### src/rtl/layer_compositor.sv
// Pipelined pixel compositor: merges wall, pellet, power-pellet and sprite layers through a
// writable palette, aligns everything to the late wall bit, and applies end-of-game flash/tint.
module layer_compositor #(
    parameter int NUM_SPRITES  = 4,
    parameter int COLOR_W      = 4,
    parameter int WALL_LAT     = 1,
    parameter int BLINK_BIT    = 4,
    parameter int FLASH_PERIOD = 8,
    parameter int FLASH_FRAMES = 64
) (
    input  logic                               clk_25MHz,
    input  logic                               reset_n,
    input  logic                               frame_start,
    input  logic                               active,
    input  logic                               in_maze,
    input  logic                               wall_pixel,
    input  logic                               pellet_pixel,
    input  logic                               power_pixel,
    input  logic [NUM_SPRITES-1:0]             sprite_pixel,
    input  logic                               win,
    input  logic                               game_over,
    input  logic                               pal_we,
    input  logic [$clog2(NUM_SPRITES+4)-1:0]   pal_addr,
    input  logic [3*COLOR_W-1:0]               pal_data,
    output logic [COLOR_W-1:0]                 Red,
    output logic [COLOR_W-1:0]                 Green,
    output logic [COLOR_W-1:0]                 Blue,
    output logic [1:0]                         state
);
    localparam int NUM_PAL = NUM_SPRITES + 4;
    localparam int ADDR_W  = $clog2(NUM_PAL);
    localparam int PIX_W   = 3 * COLOR_W;
    localparam int BUN_W   = NUM_SPRITES + 7;
    localparam int FC_W    = $clog2(FLASH_FRAMES + 1);
    localparam int REP     = (COLOR_W + 3) / 4;

    typedef enum logic [1:0] {PLAY = 2'd0, FLASH = 2'd1, HOLD = 2'd2} state_t;

    // Nibble colours are stretched by MSB-first replication so F stays full scale at any width.
    function automatic logic [COLOR_W-1:0] scale4(input logic [3:0] n);
        logic [4*REP-1:0] rep;
        rep = {REP{n}};
        return rep[4*REP-1 -: COLOR_W];
    endfunction

    function automatic logic [PIX_W-1:0] rgb12(input logic [11:0] c);
        return {scale4(c[11:8]), scale4(c[7:4]), scale4(c[3:0])};
    endfunction

    function automatic logic [PIX_W-1:0] pal_default(input int idx);
        logic [11:0] c;
        case (idx)
            0:       c = 12'h000;
            1:       c = 12'h00F;
            2:       c = 12'h0F0;
            3:       c = 12'hFFF;
            default: begin
                case ((idx - 4) % 4)
                    0:       c = 12'hF00;
                    1:       c = 12'hFF0;
                    2:       c = 12'hF0F;
                    default: c = 12'h0FF;
                endcase
            end
        endcase
        return rgb12(c);
    endfunction

    localparam logic [PIX_W-1:0] TINT_WIN_FG  = rgb12(12'h0F0);
    localparam logic [PIX_W-1:0] TINT_WIN_BG  = rgb12(12'h040);
    localparam logic [PIX_W-1:0] TINT_LOSE_FG = rgb12(12'hF00);
    localparam logic [PIX_W-1:0] TINT_LOSE_BG = rgb12(12'h400);

    logic [BUN_W-1:0]       bundle;
    logic [BUN_W-1:0]       dly;
    logic                   d_fs, d_active, d_in_maze, d_pellet, d_power, d_win, d_go;
    logic [NUM_SPRITES-1:0] d_sprite;

    logic [PIX_W-1:0]  pal_reg [NUM_PAL];
    state_t            state_reg, state_next;
    logic [7:0]        frame_cnt_reg, frame_cnt_next;
    logic [FC_W-1:0]   flash_cnt_reg, flash_cnt_next;
    logic [ADDR_W-1:0] layer_idx;
    logic              fg;
    logic              tint_on;
    logic [PIX_W-1:0]  tint_color;
    logic [PIX_W-1:0]  pix_next;
    logic [PIX_W-1:0]  rgb_reg;

    assign bundle = {frame_start, active, in_maze, pellet_pixel, power_pixel, win, game_over, sprite_pixel};
    assign {d_fs, d_active, d_in_maze, d_pellet, d_power, d_win, d_go, d_sprite} = dly;

    // Everything except the wall bit rides this shift register to meet the BRAM output.
    generate
        if (WALL_LAT == 0) begin : g_nodly
            assign dly = bundle;
        end else begin : g_dly
            for (genvar gi = 0; gi < WALL_LAT; gi++) begin : g_stage
                logic [BUN_W-1:0] q_reg;
                logic [BUN_W-1:0] d;
                if (gi == 0) begin : g_first
                    assign d = bundle;
                end else begin : g_chain
                    assign d = g_stage[gi-1].q_reg;
                end
                always_ff @(posedge clk_25MHz or negedge reset_n) begin
                    if (!reset_n) q_reg <= '0;
                    else          q_reg <= d;
                end
            end
            assign dly = g_stage[WALL_LAT-1].q_reg;
        end
    endgenerate

    always_ff @(posedge clk_25MHz or negedge reset_n) begin
        if (!reset_n) begin
            for (int i = 0; i < NUM_PAL; i++) pal_reg[i] <= pal_default(i);
        end else begin
            for (int i = 0; i < NUM_PAL; i++)
                if (pal_we && pal_addr == ADDR_W'(i)) pal_reg[i] <= pal_data;
        end
    end

    always_ff @(posedge clk_25MHz or negedge reset_n) begin
        if (!reset_n) begin
            state_reg     <= PLAY;
            frame_cnt_reg <= '0;
            flash_cnt_reg <= '0;
            rgb_reg       <= '0;
        end else begin
            state_reg     <= state_next;
            frame_cnt_reg <= frame_cnt_next;
            flash_cnt_reg <= flash_cnt_next;
            rgb_reg       <= pix_next;
        end
    end

    // The *_next values feed the composite too, so the frame_start pixel already sees the new frame.
    always_comb begin
        state_next     = state_reg;
        frame_cnt_next = frame_cnt_reg;
        flash_cnt_next = flash_cnt_reg;
        if (d_fs) begin
            frame_cnt_next = frame_cnt_reg + 8'd1;
            case (state_reg)
                PLAY: begin
                    if (d_win || d_go) begin
                        state_next     = FLASH;
                        flash_cnt_next = '0;
                    end
                end
                FLASH: begin
                    if (!(d_win || d_go))                          state_next = PLAY;
                    else if (flash_cnt_reg == FC_W'(FLASH_FRAMES - 1)) state_next = HOLD;
                    else                                           flash_cnt_next = flash_cnt_reg + 1'b1;
                end
                HOLD: begin
                    if (!(d_win || d_go)) state_next = PLAY;
                end
                default: state_next = PLAY;
            endcase
        end
    end

    always_comb begin
        layer_idx = '0;
        fg        = 1'b0;
        if (d_in_maze) begin
            if (|d_sprite) begin
                fg = 1'b1;
                for (int i = NUM_SPRITES - 1; i >= 0; i--)
                    if (d_sprite[i]) layer_idx = ADDR_W'(i + 4);
            end else if (wall_pixel) begin
                fg        = 1'b1;
                layer_idx = ADDR_W'(1);
            end else if (d_power && !frame_cnt_next[BLINK_BIT]) begin
                fg        = 1'b1;
                layer_idx = ADDR_W'(3);
            end else if (d_pellet) begin
                fg        = 1'b1;
                layer_idx = ADDR_W'(2);
            end
        end

        tint_on = (state_next == HOLD) ||
                  (state_next == FLASH &&
                   |((flash_cnt_next / FC_W'(FLASH_PERIOD)) & FC_W'(1)));
        if (d_win) tint_color = fg ? TINT_WIN_FG : TINT_WIN_BG;
        else       tint_color = fg ? TINT_LOSE_FG : TINT_LOSE_BG;

        if (!d_active)    pix_next = '0;
        else if (tint_on) pix_next = tint_color;
        else              pix_next = pal_reg[layer_idx];
    end

    assign {Red, Green, Blue} = rgb_reg;
    assign state = state_reg;

endmodule

### config.mk
export PLATFORM = asap7
export DESIGN_NAME = layer_compositor
export DESIGN_NICKNAME = d
export VERILOG_FILES = /design/src/rtl/layer_compositor.sv
export SDC_FILE = /design/constraint.sdc
export NUM_CORES = 1
export LEC_CHECK = 0
export ABC_AREA = 1
export BUFFER_PORTS_ARGS = -buffer_cell BUFx2_ASAP7_75t_R
export CELL_PAD_IN_SITES_DETAIL_PLACEMENT = 0
export CELL_PAD_IN_SITES_GLOBAL_PLACEMENT = 1
export CORE_ASPECT_RATIO = 1.1
export CORE_MARGIN = 2.5
export CORE_UTILIZATION = 35
export CORNER = TC
export CTS_CLUSTER_DIAMETER = 40
export DETAILED_ROUTE_END_ITERATION = 16
export GPL_ROUTABILITY_DRIVEN = 0
export PLACE_DENSITY = 0.69
export SLEW_MARGIN = 20
export SYNTH_ARGS = -nofsm -noshare
export SYNTH_HDL_FRONTEND = slang
export SYNTH_SLANG_ARGS = --single-unit
### constraint.sdc
# times in ps, capacitances in fF
create_clock -name clk_25MHz -period 314 [get_ports clk_25MHz]
set_input_delay 62.8 -clock clk_25MHz [delete_from_list [all_inputs] [get_ports clk_25MHz]]
set_output_delay 62.8 -clock clk_25MHz [all_outputs]
set_load 2 [all_outputs]
==> key figures, run 1 <==
Run status
  – Status: complete, but fails checks
  – Failing checks: setup timing

Logic synthesis
  – Post-synthesis sequential area ratio: 0.5065
  – Yosys cell types: 28
  – Yosys warns: 1
  – Mean Syn Cell Area: 0.1464 sq um
  – Mapped Area: 99.54 sq um
  – Flops & latches, synth: roughly 130
  – Syn Inst Count: 680

Floorplanning
  – Ports: between 40 and 50
  – Core Rows: between 60 and 70
  – Total core area: roughly 280 sq um
  – Die W: around 21 um
  – Die height: 22.69 um
  – Starting Density: 0.3592
  – Die area: 478.2 sq um

Timing
  – Slew @ Worst Pin: between 100 and 150 ps
  – Final min period: 332.5 ps
  – Worst Skew: between 6 and 7 ps
  – Total negative slack: -163.7 ps
  – Slew headroom: 0.6380
  – Unrepaired setup endpoints after global routing: yes
  – Final period util: 1.059
  – PnR worst setup slack: -18.47 ps
  – Fmax: 3008 MHz
  – WHS: around 5.7 ps
  – Hold Vio Cnt, Final: 0
  – Final setup viols: 12
  – Max-slew violation count: 0

Placement
  – Port bufs: between 40 and 50
  – Area post-placement: between 100 and 150 sq um
  – Hpwl dp: between 1 and 1.5 mm
  – DP Worst Slack: -20.95 ps

Job
  – Reported max-cap violation count: 0

Min path
  – Min-delay src: pal_data[2]
  – Hold Crit Class: in2reg

Worst setup path
  – Reg2reg end: rgb_reg[6]
  – R2R cell count: 13
  – Crit-path slowest cell: DFFASRHQNx1
  – Top Family by Delay on Critical Path: compound AO/OA/AOI/OAI gates
  – Crit-path max cell delay: ~74 ps
  – Worst R2R Start: frame_cnt_reg[0]
  – Crit path from: frame_cnt_reg[0]
  – Crit-path cells: NOR2x2 > NAND2x2 > OAI21x1 > AOI21x1 > OAI21x1 > AOI21x1 > INVx2 > BUFx6f > BUFx12f > AO21x1 > OAI21x1 > NAND2x1 > AOI21x1
  – Startpoint Class: flop
  – Critical path type: reg2reg
  – CP endpoint kind: flop
  – Req. time, crit path: 377 ps
  – Worst setup path end: rgb_reg[6]
  – Critical Path AT: between 300 and 400 ps
  – WP buf/inv: 3
  – Reg2Reg Setup Slack: -18 ps
  – Stages on worst setup path: 13
  – CP max FO: 6

Drt
  – WL final: between 2 and 2.5 mm
  – Via density: approximately 6.3
  – Vias: 6722
  – DR DRC count: 0
  – Routed length per instance: approximately 2.0 um
  – Drt first pass iters: 2
  – Iter 0 DRT Violations: about 120
  – Antenna-violating nets left: 0

Layout
  – Post-layout util: 0.4469
  – Post-route cell area: roughly 120 sq um
  – Area Overhead vs Synth: 24.43%
  – Max FFs per register: 96
  – Fill cells: 1413
  – ANT cells: 0
  – FF+latch area: a little over 50 sq um
  – Nets: 959
  – Area of the multi-input gates: ~43 sq um
  – Share of layout cells above drive strength 1: 0.2739

Global route
  – Number of global-route vias before repair: 6199
  – Largest net degree at the start of global routing: 37
  – Grt total ovfl: 0
  – First-pass GRT wire length: about 3.4 mm
  – GRT Overall Usage: 0.05747

Clock network
  – Clock transition at path regs: 16 ps
  – CTS sink count: roughly 130
  – Root buf cell: BUFx4
  – H-Tree Level Count: 4
  – TritonCTS clock tree: built
  – Worst skew pair latency: about 86 ps
  – Clock buffer depth: 2
  – Num CTS Buffers: 17

Power
  – Max IR drop VDD: 5729 uV
  – Leak: 86.31 nW
  – Cell Pwr Density: around 12000 nW/um^2
-- per-stage QoR --
stage               total power [mW]  instances
finish                         1.538       1070
global route                   1.591       1070
CTS                            1.547       1070
detailed placement             1.044        997
global placement               1.042        997
floorplan                     0.9405        812
-- cells by family after synthesis --
logic type / after synthesis / synth area share
AOI/OAI and AO/OA: 240 / 0.2474
xor gates and xnor gates: 3 / 0.004834
buffers and inverters: 111 / 0.06738
DFF: 133 / 0.5065
other: 1 / 0.0004394
and+or+nand+nor: 192 / 0.1734
-- worst min-delay path by stage --
| stage | end | slack, ps | cells past startpoint |
|---|---|---|---|
| CTS | pal_reg[62] | 3 | 2 |
| global placement | flash_cnt_reg[5] | 58 | 1 |
| detailed placement | flash_cnt_reg[5] | 58 | 1 |
| finish | pal_reg[62] | 6 | 2 |
| floorplan | pal_reg[0] | 36 | 0 |
| global route | pal_reg[62] | 0.7 | 2 |
-- report_power, final --
part,switching [mW],internal [mW]
logic,0.206,0.226
registers,0.0711,0.553
clock network,0.213,0.268
-- per-layer routing --
metal  GRT usage  vias to the layer above  wire length, um
M7             0                        -                0
M5       0.01592                        0               60
M6             0                        0                0
M3        0.1134                      259             1072
M2        0.1311                     3856              878
M4       0.01927                       37              165
M1             -                     2570                -
-- synth_stat cells (all sizes together) --
cell / instances / share of area
DFFASRHQN: 133 / 0.51
AO21: 92 / 0.081
NOR2: 84 / 0.074
NAND2: 70 / 0.062
INV: 68 / 0.031
AOI21: 66 / 0.077
OA21: 54 / 0.055
BUF: 43 / 0.037
OAI21: 27 / 0.032
AND2: 12 / 0.011
AND3: 11 / 0.0097
OR3: 11 / 0.0097
NOR3: 2 / 0.0045
XOR2: 2 / 0.0032
AOI221: 1 / 0.0021
NAND3: 1 / 0.0016
OR2: 1 / 0.00088
TIEHI: 1 / 0.00044
XNOR2: 1 / 0.0016
-- repair_timing --
| action | CTS | global route |
|---|---|---|
| endpoints found under the setup margin | 12 | 12 |
| gates resized for setup | 23 | 1 |
| pin swaps | 29 | 11 |
| cloned | 4 | 0 |
| hold buffers | 25 | 0 |
| hold endpoints to repair | 27 | 0 |
| setup buffers | 13 | 0 |
-- layout make-up --
cell class,instances,area share
flip-flops and latches,133,0.4071
inverters,68,0.02472
tie cells,133,0.04697
repair buffers,141,0.1076
well taps,128,0.03014
clock inverters,11,0.007416
clock buffers,21,0.03143
multi-input cells,435,0.3447
-- placed cells by master (no fill, tap or decap), types with 5 or more instances in the layout --
| master | count |
|---|---|
| AND2x2 | 11 |
| AND3x1 | 11 |
| AO21x1 | 91 |
| AOI21x1 | 66 |
| BUFx10 | 17 |
| BUFx2 | 69 |
| BUFx3 | 47 |
| BUFx6f | 21 |
| DFFASRHQNx1 | 133 |
| INVx1 | 63 |
| INVx3 | 7 |
| NAND2x1 | 65 |
| NAND2x2 | 5 |
| NOR2x1 | 83 |
| OA21x2 | 54 |
| OAI21x1 | 27 |
| OR3x1 | 9 |
| TIEHIx1 | 133 |
Power figures use the tool's default switching activity.
==> run 2, diff against run 1 <==
- PLACE_DENSITY: 0.69 -> 0.67
==> run 2 against run 1 <==
Non-clock buffer count down 11. First-iteration DRC count up 16%. Combinational power down 3%. Fmax down 1.3%. Worst setup slack worse by 4.3 ps. Global-route usage down 0.29 points. Critical path type unchanged. Sequential share of layout area up 0.71 points. The flow still finishes with violations (setup timing). Critical path depth unchanged. Final area down 1.7%.
==> key figures, run 2 (synthesis gave the netlist of run 1 again) <==
Run status
  – Status: complete, but fails checks
  – Failing checks: setup timing

Clock network
  – Num CTS Buffers: 17
  – Clock transition at path regs: about 17 ps
  – H-Tree Level Count: 4
  – Worst skew pair latency: between 80 and 90 ps
  – Clock buffer depth: 2
  – TritonCTS clock tree: built
  – CTS sink count: roughly 130
  – Root buf cell: BUFx4

Worst setup path
  – Startpoint Class: flop
  – Crit-path cells: NOR2x2 > NAND2x2 > OAI21x1 > AOI21x1 > OAI21x1 > AOI21x1 > INVx2 > BUFx6f > NAND2x1 > AOI21x1 > OAI21x1 > NAND2x1 > AOI21x1
  – Critical path type: reg2reg
  – Stages on worst setup path: 13
  – Crit-path slowest cell: DFFASRHQNx1
  – Req. time, crit path: between 300 and 400 ps
  – Top Family by Delay on Critical Path: compound AO/OA/AOI/OAI gates
  – Critical Path AT: 399 ps
  – R2R cell count: 13
  – Crit-path max cell delay: roughly 76 ps
  – CP endpoint kind: flop
  – Cell repeated most along the worst path: AOI21x1
  – CP max FO: 14
  – WP buf/inv: 2

Layout
  – ANT cells: 0
  – Most frequent cells in the layout: DFFASRHQNx1 (133), TIEHIx1 (133), AO21x1 (91)
  – Area Overhead vs Synth: 22.29%
  – Post-layout util: 0.4392
  – Post-route cell area: about 120 sq um
  – Share of layout cells above drive strength 1: 0.2610
  – Nets: roughly 950
  – Fill cells: about 1500
  – Max FFs per register: 96

Timing
  – Fmax: between 2000 and 3000 MHz
  – Slew headroom: 0.7073
  – Final period util: 1.072
  – Slew @ Worst Pin: about 94 ps
  – WHS: 5.061 ps
  – Hold Vio Cnt, Final: 0
  – Max-slew violation count: 0
  – Final setup viols: 12
  – Final min period: between 300 and 400 ps
  – Unrepaired setup endpoints after global routing: yes
  – PnR worst setup slack: -22.72 ps
  – Worst Skew: 6.346 ps

Global route
  – Grt total ovfl: 0
  – Largest net degree at the start of global routing: 34
  – First-pass GRT wire length: roughly 3.3 mm
  – Number of global-route vias before repair: around 6000
  – GRT Overall Usage: 0.05454

Power
  – Clock Power Share: 0.317
  – Pint: roughly 1.0 mW
  – Sequential power share: 0.409
  – P_sw: a little under 0.5 mW
  – Switch share: 0.3196
  – Leak: 81.61 nW
  – Cell Pwr Density: around 13000 nW/um^2
  – Design Power: approximately 1.5 mW
  – Comb pwr share: 0.274
  – Max IR drop VDD: ~5600 uV

Placement
  – Area post-placement: 114.7 sq um
  – Hpwl dp: 1.481 mm
  – Port bufs: 43
  – DP Worst Slack: -20.23 ps

Floorplanning
  – Core Rows: 64
  – Ports: between 40 and 50
  – Die W: 21.08 um
  – Die height: about 23 um
  – Die area: 478.2 sq um
  – Starting Density: 0.3592
  – Total core area: ~280 sq um

Drt
  – DR DRC count: 0
  – Via density: 6.260
  – WL final: roughly 2.1 mm
  – Vias: roughly 6600
  – Drt first pass iters: 2
  – Iter 0 DRT Violations: 141
  – Routed length per instance: around 2 um
  – Antenna-violating nets left: 0

Job
  – Reported max-cap violation count: 0

Min path
  – Hold depth: 2
  – Hold Crit Class: in2reg
## run 2: metrics by stage
stage	std cells	TNS [ps]
3_5_place_dp	1000	-202.7
6_report	1059	-203.2
3_3_place_gp	1000	-171.8
4_1_cts	1058	-194.9
5_1_grt	1059	-364.0
2_1_floorplan	812	-76.79
## run 2: timing repair
action,4_1_cts,5_1_grt
setup buffers,3,0
setup endpoints to repair,12,12
pin swaps,2,1
hold buffers,23,1
resized for setup,1,1
hold endpoints to repair,27,4
## run 2: per-layer routing
metal	up-vias	routed length, um	track usage
M7	-	0	0
M6	0	0	0
M5	0	46	0.01334
M4	34	138	0.01813
M3	218	1027	0.1055
M2	3829	891	0.1287
M1	2548	-	-
## run 2: path summary, 6_finish.rpt
check / slack [ps] / start / endpoint
min reg2reg: 66 / flash_cnt_reg[6] / flash_cnt_reg[6]
min: 5 / pal_data[2] / pal_reg[62]
max: -23 / frame_cnt_reg[0] / rgb_reg[6]
max in group asynchronous: 181 / reset_n / pal_reg[57]
min in group asynchronous: 18 / reset_n / dly[2]
max reg2reg: -23 / frame_cnt_reg[0] / rgb_reg[6]
## run 2: area by class of cell
type / instances / area [sq um] / area share
flip-flops and latches: 133 / 50.42 / 0.4142
well taps: 128 / 3.732 / 0.03066
tie cells: 133 / 5.817 / 0.04779
multi-input cells: 435 / 42.54 / 0.3495
inverters: 68 / 3.062 / 0.02515
repair buffers: 130 / 11.30 / 0.09283
clock inverters: 10 / 0.8894 / 0.007306
clock buffers: 22 / 3.966 / 0.03258
## run 2: power groups by stage
stage	combinational, mW	clock, mW	sequential (mW)
after CTS	0.421	0.492	0.626
after floorplan	0.309	0	0.631
after detailed placement	0.411	0	0.634
final	0.419	0.485	0.625
after global placement	0.409	0	0.635
after global routing	0.443	0.509	0.631
## run 2: worst register-to-register path, stage delays in order (launching register included)
cell and delay [ps]:
DFFASRHQNx1 76, NOR2x2 21, NAND2x2 17, OAI21x1 12
AOI21x1 17, OAI21x1 14, AOI21x1 31, INVx2 21
BUFx6f 28, NAND2x1 22, AOI21x1 15, OAI21x1 13
NAND2x1 13, AOI21x1 12
